===== src/rtl/act_skew_feeder.sv =====
// act_skew_feeder: accepts one activation row per cycle and emits it diagonally skewed (lane k delayed k cycles) for sys_arr.
// Defining ACT_SKEW_STALL_EN adds an out_stall input that freezes the whole feeder.
module act_skew_feeder #(
    parameter int ACT_WIDTH    = 8,
    parameter int SYS_ARR_SIZE = 8,
    parameter int CNT_WIDTH    = 16
) (
    input  logic                              clk,
    input  logic                              reset,
    input  logic                              in_valid,
    output logic                              in_ready,
    input  logic [ACT_WIDTH*SYS_ARR_SIZE-1:0] in_data,
    input  logic                              in_last,
    output logic [ACT_WIDTH*SYS_ARR_SIZE-1:0] act_data_out,
    output logic [SYS_ARR_SIZE-1:0]           lane_valid,
    output logic                              tile_done,
    output logic                              busy,
    output logic [CNT_WIDTH-1:0]              row_count
`ifdef ACT_SKEW_STALL_EN
    ,
    input  logic                              out_stall
`endif
);
    localparam int N  = SYS_ARR_SIZE;
    localparam int DW = $clog2(N);
    typedef enum logic [1:0] {IDLE, STREAM, DRAIN} state_t;
    state_t state, state_nx;
    logic [DW-1:0] drain_cnt;
    logic stall, acc, drain_end;
`ifdef ACT_SKEW_STALL_EN
    assign stall = out_stall;
`else
    assign stall = 1'b0;
`endif
    assign acc       = in_valid && in_ready;
    assign drain_end = state == DRAIN && drain_cnt == DW'(N - 2);
    always_ff @(posedge clk)
        if (reset) state <= IDLE;
        else if (!stall) state <= state_nx;
    always_comb begin
        state_nx = state;
        if (acc) state_nx = in_last ? DRAIN : STREAM;
        else if (drain_end) state_nx = IDLE;
    end
    always_comb begin
        in_ready = state != DRAIN && !stall;
        busy     = state != IDLE || |lane_valid;
    end
    // A row accepted in the tile_done cycle starts the next tile's count at 1.
    always_ff @(posedge clk)
        if (reset) begin
            drain_cnt <= '0;
            tile_done <= 1'b0;
            row_count <= '0;
        end else if (!stall) begin
            drain_cnt <= state == DRAIN ? drain_cnt + 1'b1 : '0;
            tile_done <= drain_end;
            row_count <= tile_done ? CNT_WIDTH'(acc) :
                         (acc && ~&row_count) ? row_count + 1'b1 : row_count;
        end
    for (genvar k = 0; k < N; k++) begin : g_lane
        logic [ACT_WIDTH-1:0] d [k+1];
        logic [k:0]           v;
        always_ff @(posedge clk)
            if (reset) begin
                v <= '0;
                for (int i = 0; i <= k; i++) d[i] <= '0;
            end else if (!stall) begin
                v    <= (v << 1) | (k+1)'(acc);
                d[0] <= acc ? in_data[ACT_WIDTH*k +: ACT_WIDTH] : '0;
                for (int i = 1; i <= k; i++) d[i] <= d[i-1];
            end
        assign act_data_out[ACT_WIDTH*k +: ACT_WIDTH] = d[k];
        assign lane_valid[k] = v[k];
    end
endmodule


===== config.mk =====
export PLATFORM = asap7
export DESIGN_NAME = act_skew_feeder
export DESIGN_NICKNAME = d
export VERILOG_FILES = /design/src/rtl/act_skew_feeder.sv
export SDC_FILE = /design/constraint.sdc
export NUM_CORES = 1
export LEC_CHECK = 0
export ABC_AREA = 1
export BUFFER_PORTS_ARGS = -buffer_cell BUFx4_ASAP7_75t_R
export CORE_ASPECT_RATIO = 2
export CORE_MARGIN = 2
export CORE_UTILIZATION = 42
export CORNER = BC
export DETAILED_ROUTE_END_ITERATION = 7
export PLACE_DENSITY = 0.7
export SYNTH_ARGS = -nofsm -noshare
export SYNTH_HDL_FRONTEND = slang
export SYNTH_SLANG_ARGS = --single-unit

===== constraint.sdc =====
# times in ps, capacitances in fF
create_clock -name clk -period 220 [get_ports clk]
set_input_delay 22 -clock clk [delete_from_list [all_inputs] [get_ports clk]]
set_output_delay 22 -clock clk [all_outputs]
set_load 1 [all_outputs]

==> metrics.txt, run 1 <==
Layout Nets=approximately 1300; clock skew=5.12 ps; CORE AREA=330 µm²; CTS tree=done; # H-tree levels=1; Setup TNS=0 ps; ys async rst share=0; f_max=4830 MHz; dpl hpwl=1.32 mm; GP Congestion=0.545; Synth Cell Area=around 140 µm²; Fin. Hold Viols=0; die area=between 500 and 600 µm²; Max Slew Vio Count=0; effective utilization at floorplan=0.426; Routed WL=1.99 mm; clock sink count=318; synth unique cells=21; Mapped Cells=slightly above 900; Leak Pwr=between 100 and 150 nW; synth cell count leaders=318 x DFFHQNx1, 258 x NOR2x1, 96 x INVx1; CP required=slightly below 200 ps; via count=just under 7000; Slowest Stage Delay on Critical Path=42 ps; Die Wd=16.9 µm; relative slew slack=0.506; fin crit share=0.941; Crit-path slowest cell=DFFHQNx1; crit path kind=flip-flop to output pin; Vert. Die Dim=29.9 µm; fraction of layout instances using a drive strength above 1=0.395; share of total power in combinational logic=0.067; Main synth FF type=DFFHQNx1; Clk Latency, worst-skew pair=63 ps; final setup fails=0; average wire per standard cell=roughly 1.4 µm; CTS buffer count=15; Filler cells=1417; register area=~90 µm²; hold buffer count at CTS=between 150 and 200; Root Buffer=BUFx8; Hold WS=7.40 ps; area of the multi-input gates=37.0 µm²; I/O Buffers=158; Site Rows=95; Synth area leader=DFFHQNx1; PnR Total Power=approximately 4.0 mW; placed cell count=1181; Slew @ Worst Pin=approximately 160 ps; largest net degree at the start of global routing=74; Ports=159; # DRC=0; Max-Cap Viols=0; vias per cell=approximately 5.0; GRT Total Usage=0.0481; Startpoint Class=flip-flop; area share of the largest cell type after synthesis=0.660; first-pass GRT wire length=3.25 mm; Routed Antenna Nets=0; crit-path cells=INVx1, OR4x1, OR4x1, BUFx4; Synth area leaders=DFFHQNx1 66%, NOR2x1 16%, AND2x2 4.5%; Layout area overhead=26.3%; worst vdd ir=7.64 mV; most frequent CP cell=OR4x1; Crit Path Max Fanout=2; n_diodes=0; CTS-repair resized insts=0; Reg2Reg Setup Slack=between 30 and 40 ps; Worst Hold Class=primary input to flip-flop; Worst EP arrival=185 ps; most common cell in the netlist=DFFHQNx1; number of synthesized register bits=318; switching share of power=0.212; Hold Startpoint=reset; total nets after synthesis=roughly 980; postcts setup bufs=0; CP endpoint kind=output pin; RSZ-0062 raised after global routing=no; Power per Cell Area=22400 nW/µm²; Worst-path clk slew=16 ps; syn_area_per_cell=0.155 µm²; net switching power=844 µW; vias in the first global route=6987; drt first pass iters=4; outcome=finished clean; Flop pwr share=0.564; Setup crit start=g_lane[6].v[3]$_SDFF_PP0_; min Tclk post-route=207 ps; initial DRC count=177; Ys Warns=5; Int Power=between 3 and 4 mW; Clk pwr share=0.369; post-route insts no fill=1404; CTS max path bufs=3; Seq/Total Area, Yosys=0.660; Util after Layout=0.539; reg2reg start=row_count[0]$_SDFFE_PP0P_; GRT overflow=0
## final timing paths
path,endpoint,depth (start not counted)
max,busy,4
min reg2reg,g_lane[3].d[2][2]$_SDFF_PP0_,1
min,row_count[5]$_SDFFE_PP0P_,5
max reg2reg,row_count[12]$_SDFFE_PP0P_,7
## cells in the final DEF (no fill, tap or decap)
cell	count
BUFx3	8
INVx5	2
INVx2	3
BUFx12	1
AO21x1	8
INVx3	2
NOR2x1	258
BUFx4f	3
NAND3x1	3
BUFx2	199
BUFx16f	12
OAI21x1	8
BUFx24	2
INVx1	96
BUFx6f	4
OR2x2	2
NAND2x1	13
BUFx4	157
AOI21x1	21
BUFx8	3
NOR2x2	1
DFFHQNx1	318
AND2x4	3
AND3x1	6
AND2x2	73
XOR2x2	2
OR4x1	4
NAND2x2	2
## flip-flops by register name, indices dropped and copies added, names as in the netlist
signal     count
drain_cnt      3
tile_done      1
g_lane.d     288
g_lane.v       8
row_count     16
state          2
## per-layer routing
metal / vias to the layer above / routed length (µm) / GRT usage / part of all wire
M4: 73 / 226 / 0.0253 / 0.11
M6: 0 / 0 / 0 / 0
M3: 284 / 944 / 0.0998 / 0.47
M2: 3408 / 738 / 0.0925 / 0.37
M7: - / 0 / 0 / 0
M5: 0 / 79 / 0.0173 / 0.040
M1: 3194 / - / - / -
## cell families (layout without fill, tap and decap cells)
group                  count (synthesis)  in the layout  synth area share
buffers and inverters                186            492            0.0776
flip-flops                           318            318             0.660
AND/OR/NAND/NOR                      365            365             0.232
XOR/XNOR                               2              2           0.00228
AO/OA/AOI/OAI                         37             37            0.0290
## worst max-delay path: cells and delay by family (launching register included)
| family | cells | cell delay [ps] |
|---|---|---|
| flops | 1 | 42 |
| simple gates | 2 | 51 |
| buf+inv | 2 | 29 |
## cell type report
class | instances | share of cell area
tap | 190 | 0.0312
inverter | 100 | 0.0250
multi-input combinational | 404 | 0.208
clock buffer | 22 | 0.0332
sequential | 318 | 0.522
timing repair buffer | 367 | 0.179
clock inverter | 3 | 0.00156
## power groups by stage
| stage | clock network [mW] | logic [mW] | registers (mW) |
|---|---|---|---|
| 2_1_floorplan | 0 | 0.134 | 2.32 |
| 3_3_place_gp | 0 | 0.195 | 2.33 |
| 3_5_place_dp | 0 | 0.196 | 2.33 |
| 4_1_cts | 1.50 | 0.269 | 2.25 |
| 5_1_grt | 1.55 | 0.281 | 2.25 |
| 6_report | 1.47 | 0.268 | 2.25 |
## metrics by stage
stage                     cell area, µm²  worst slack [ps]
after floorplan                      141              41.5
after global placement               157              36.1
after detailed placement             157              33.3
after CTS                            178              8.96
after global routing                 178              6.39
final                                178              13.0
Note: power is estimated with default switching activity, not from simulation.
==> run 2, diff against run 1 <==
Settings changed: SKIP_CTS_REPAIR_TIMING set to 1.
Clock period 220 ps to 263 ps, I/O delays scaled along.
==> run 2 against run 1 <==
Final cell count down 1.7%; clock skew up 0.55 ps; critical path depth unchanged; combinational power down 19%; cell area down 0.99%; clock power down 17%; largest cell class unchanged.
==> metrics.txt, run 2 (synthesized netlist as in run 1, its figures left out) <==
Buf+Inv Stages, Crit Path=2 (unchanged); Hold WS=3.20 ps (-4.20 ps); dpl hpwl=1.30 mm (-1.4%); worst vdd ir=5.80 mV (-24%); CTS buffer count=15 (unchanged); Final WS setup=47.9 ps (+34.9 ps); CP required=237 ps (+39 ps); CP endpoint kind=output pin; Site Rows=95 (unchanged); I/O Buffers=158 (unchanged); Place WS=74.9 ps (+41.6 ps); crit-path cells=INVx1, OR4x1, OR4x1, BUFx4; post-route insts no fill=1380 (-1.7%); CORE AREA=330 µm² (unchanged); Layout Nets=1250 (-1.9%); Util after Layout=0.533 (-0.00535); average wire per standard cell=1.41 µm (-0.15%); crit path kind=flip-flop to output pin; die area=506 µm² (unchanged); clock skew=5.67 ps (+0.551 ps); Ports=159 (unchanged); placed cell count=1178 (-0.25%); Fin. Hold Viols=0 (unchanged); most frequent CP cell=OR4x1; Layout area overhead=25.1%; GP Congestion=0.540 (-1.0%); Power per Cell Area=18900 nW/µm² (-16%); CTS max path bufs=3 (unchanged); Crit-path slowest cell=DFFHQNx1; Max-Cap Viols=0 (unchanged); commonest non-fill, non-tap cells in the layout=318 x DFFHQNx1, 258 x NOR2x1, 179 x BUFx2, 157 x BUFx4, 96 x INVx1; Slew @ Worst Pin=176 ps (+17.7 ps); Max Slew Vio Count=0 (unchanged); Slowest Stage Delay on Critical Path=43 ps (about the same); GRT overflow=0 (unchanged); crit-path leading delay family=simple AND/OR/NAND/NOR gates; relative slew slack=0.451 (-0.0554); Post-Place Cell Area=157 µm² (-0.20%); RSZ-0062 raised after global routing=no; via count=6812 (-2.1%); effective utilization at floorplan=0.426 (unchanged); Setup TNS=0 ps (unchanged); # DRC=0 (unchanged); Vert. Die Dim=29.9 µm (unchanged); largest net degree at the start of global routing=74 (unchanged); GRT Total Usage=0.0430 (-0.00507); Startpoint Class=flip-flop; largest register by flop count=g_lane.d; # H-tree levels=1 (unchanged); Clk Latency, worst-skew pair=63 ps (about the same); PnR Total Power=3.31 mW (-17%); drt first pass iters=4 (unchanged); fin crit share=0.818; n_diodes=0 (unchanged); f_max=4650 MHz; Crit Path Max Fanout=2 (unchanged); Routed Antenna Nets=0 (unchanged); final instance area=176 µm² (-0.99%); most common cell after layout, fill and taps aside=DFFHQNx1; vias in the first global route=5967 (-15%); Routed WL=1.95 mm (-1.9%); final setup fails=0 (unchanged); fraction of layout instances using a drive strength above 1=0.382 (-0.0122); Worst Hold Class=primary input to flip-flop; Leak Pwr=103 nW (-1.5%); Die Wd=16.9 µm (unchanged); clock sink count=318 (unchanged); Largest register FFs=288 (unchanged); outcome=finished clean; min Tclk post-route=215 ps; Worst EP arrival=189 ps (+4 ps); Worst-path clk slew=19 ps (+3 ps); Largest regs=g_lane.d: 288 flops, row_count: 16 flops, g_lane.v: 8 flops; vias per cell=4.94 (-0.41%); first-pass GRT wire length=2.87 mm (-12%); initial DRC count=134 (-24%); Root Buffer=BUFx8; CTS tree=done
[run 2: cell count changes in the layout (fill, tap and decap cells not counted), sizes merged]
cell,before,now
INV,103,102
CKINVDC,0,1
BUF,389,365
[run 2: per-layer routing]
metal / routed length, µm / global-route usage
M7: 0 / 0
M6: 0 / 0
M5: 95 / 0.0200
M4: 261 / 0.0335
M3: 847 / 0.0770
M2: 747 / 0.0836
[run 2: path summary, 6_finish.rpt]
kind                                                    from                           end  slack [ps]  cells after the start
worst min-delay path                             in_data[18]  g_lane[2].d[0][2]$_SDFF_PP0_           3                      4
worst max-delay path               g_lane[6].v[2]$_SDFF_PP0_                          busy          48                      4
worst max register to register         state[0]$_SDFFE_PP0P_  g_lane[3].d[0][2]$_SDFF_PP0_          68                      5
worst min register to register  g_lane[3].d[2][7]$_SDFF_PP0_  g_lane[3].d[3][7]$_SDFF_PP0_          28                      1
[run 2: worst min-delay path, cell delays in order]
cell    delay (ps)
BUFx2           11
BUFx4           17
BUFx2           12
AND2x2          12
[run 2: power by group]
part | internal, mW | leakage [nW] | switching, mW
clock network | 0.623 | 5.91 | 0.592
registers | 1.86 | 52.3 | 0.0169
logic | 0.124 | 44.6 | 0.0940
total | 2.61 | 103 | 0.703
[run 2: final cells by class]
cell class | instances | area (µm²)
fillers | 1380 | 154
flip-flops and latches | 318 | 92.7
multi-input cells | 404 | 37.0
repair buffers | 343 | 29.9
clock buffers | 22 | 5.77
well taps | 190 | 5.54
inverters | 100 | 4.45
clock inverters | 3 | 0.496
==> run 3, diff against run 2 <==
Clock period 263 ps to 220 ps, I/O delays scaled along.
==> run 3 against run 2 <==
Clock power up 20%; die area is the same; flip-flop and latch count did not move; critical endpoint unchanged; largest cell class unchanged.
==> metrics.txt, run 3 (synthesized netlist as in run 1, its figures left out) <==
crit-path cells=INVx1, OR4x1, OR4x1, BUFx4; worst vdd ir=7.15 mV (+23%); CTS max path bufs=3 (unchanged); Vert. Die Dim=29.9 µm (unchanged); Hold WS=6.32 ps (+3.12 ps); fin crit share=0.941; Root Buffer=BUFx8; Routed Antenna Nets=0 (unchanged); crit path kind=flip-flop to output pin; clock skew=5.17 ps (-0.499 ps); GRT Total Usage=0.0426 (-0.000353); die area=506 µm² (unchanged); worst-case reg-to-reg path depth=5 (unchanged); largest net degree at the start of global routing=74 (unchanged); initial DRC count=114 (-15%); Layout Nets=1274 (+1.9%); drt first pass iters=3 (-1); Worst-path clk slew=16 ps (-3 ps); Layout area overhead=26.3%; hold path endpoint=row_count[5]$_SDFFE_PP0P_; first-pass GRT wire length=2.84 mm (-1.3%); I/O Buffers=158 (unchanged); fraction of layout instances using a drive strength above 1=0.395 (+0.0122); Worst Hold Class=primary input to flip-flop; dpl hpwl=1.32 mm (+1.4%); CTS tree=done; CORE AREA=330 µm² (unchanged); Die Wd=16.9 µm (unchanged); Ports=159 (unchanged); Filler cells=1410 (+2.2%); Slew @ Worst Pin=159 ps (-17.2 ps); Slowest Stage Delay on Critical Path=42 ps (about the same); GP Congestion=0.545 (+1.0%); min Tclk post-route=207 ps; RSZ-0062 raised after global routing=no; average wire per standard cell=1.42 µm (+0.10%); most common cell after layout, fill and taps aside=DFFHQNx1; Power per Cell Area=22400 nW/µm² (+19%); effective utilization at floorplan=0.426 (unchanged); CP required=198 ps (-39 ps); Site Rows=95 (unchanged); largest register by flop count=g_lane.d; # H-tree levels=1 (unchanged); Largest regs=g_lane.d: 288 flops, row_count: 16 flops, g_lane.v: 8 flops; Reg2Reg Setup Slack=29 ps (-39 ps); Startpoint Class=flip-flop; Worst EP arrival=185 ps (-4 ps); Fin. Hold Viols=0 (unchanged); # DRC=0 (unchanged); final setup fails=0 (unchanged); relative slew slack=0.504 (+0.0538); GRT overflow=0 (unchanged); vias per cell=4.95 (+0.37%); Leak Pwr=104 nW (+1.6%); Hold Path Stages=5 (+1); n_diodes=0 (unchanged); commonest non-fill, non-tap cells in the layout=318 x DFFHQNx1, 258 x NOR2x1, 199 x BUFx2, 157 x BUFx4, 96 x INVx1; CP endpoint kind=output pin; outcome=finished clean; Crit-path slowest cell=DFFHQNx1; Clk Latency, worst-skew pair=63 ps (about the same); f_max=4830 MHz; Max Slew Vio Count=0 (unchanged); Critical R2R Capture=g_lane[3].d[0][4]$_SDFF_PP0_; most frequent CP cell=OR4x1; Hold Startpoint=reset; Max-Cap Viols=0 (unchanged); Setup TNS=0 ps (unchanged); vias in the first global route=5916 (-0.85%); Largest register FFs=288 (unchanged); CTS buffer count=15 (unchanged); via count=6956 (+2.1%); Crit Path Max Fanout=2 (unchanged); Routed WL=1.99 mm (+1.8%); clock sink count=318 (unchanged); reg2reg start=state[0]$_SDFFE_PP0P_
-- run 3: critical path, delay by kind of cell, from the launching register on --
kind                   cells  cell delay, ps
DFF                        1              42
and+or+nand+nor            2              51
buffers and inverters      2              29
-- run 3: worst max-delay path by stage --
stage	startpoint	to	slack (ps)	depth (start not counted)
after global routing	g_lane[7].v[6]$_SDFF_PP0_	busy	6	4
after CTS	g_lane[6].v[3]$_SDFF_PP0_	busy	9	4
after floorplan	row_count[0]$_SDFFE_PP0P_	row_count[6]$_SDFFE_PP0P_	41	7
final	g_lane[6].v[3]$_SDFF_PP0_	busy	13	4
after global placement	row_count[0]$_SDFFE_PP0P_	row_count[8]$_SDFFE_PP0P_	36	7
after detailed placement	row_count[0]$_SDFFE_PP0P_	row_count[14]$_SDFFE_PP0P_	33	7
-- run 3: power breakdown --
group	leakage (nW)	internal (mW)	switching, mW	total, mW
clock	6.03	0.760	0.708	1.47
combinational	46.1	0.154	0.114	0.268
sequential	52.3	2.23	0.0203	2.25
total	104	3.14	0.842	3.98
-- run 3: layer usage --
layer,track usage,vias to the layer above,wire [µm]
M1,-,3194,-
M2,0.0811,3433,736
M3,0.0797,268,935
M4,0.0307,61,231
M5,0.0200,0,84
M6,0,0,0
M7,0,-,0
-- run 3: metrics by stage --
stage	total power [mW]	util	instance area (µm²)	setup slack, ps	std cells
after floorplan	2.46	-	141	41.5	908
after global placement	2.52	0.476	157	36.1	1181
after detailed placement	2.52	0.476	157	33.3	1181
after CTS	3.95	0.495	163	8.96	1206
after global routing	4.08	0.539	178	6.39	1404
final	3.98	0.539	178	13.0	1404
-- run 3: cell type report --
cell class	instances	area, µm²	area share
sequential	318	92.7	0.522
multi-input combinational	404	37.0	0.208
timing repair buffer	367	31.7	0.179
clock buffer	22	5.90	0.0332
tap	190	5.54	0.0312
inverter	100	4.45	0.0250
clock inverter	3	0.277	0.00156
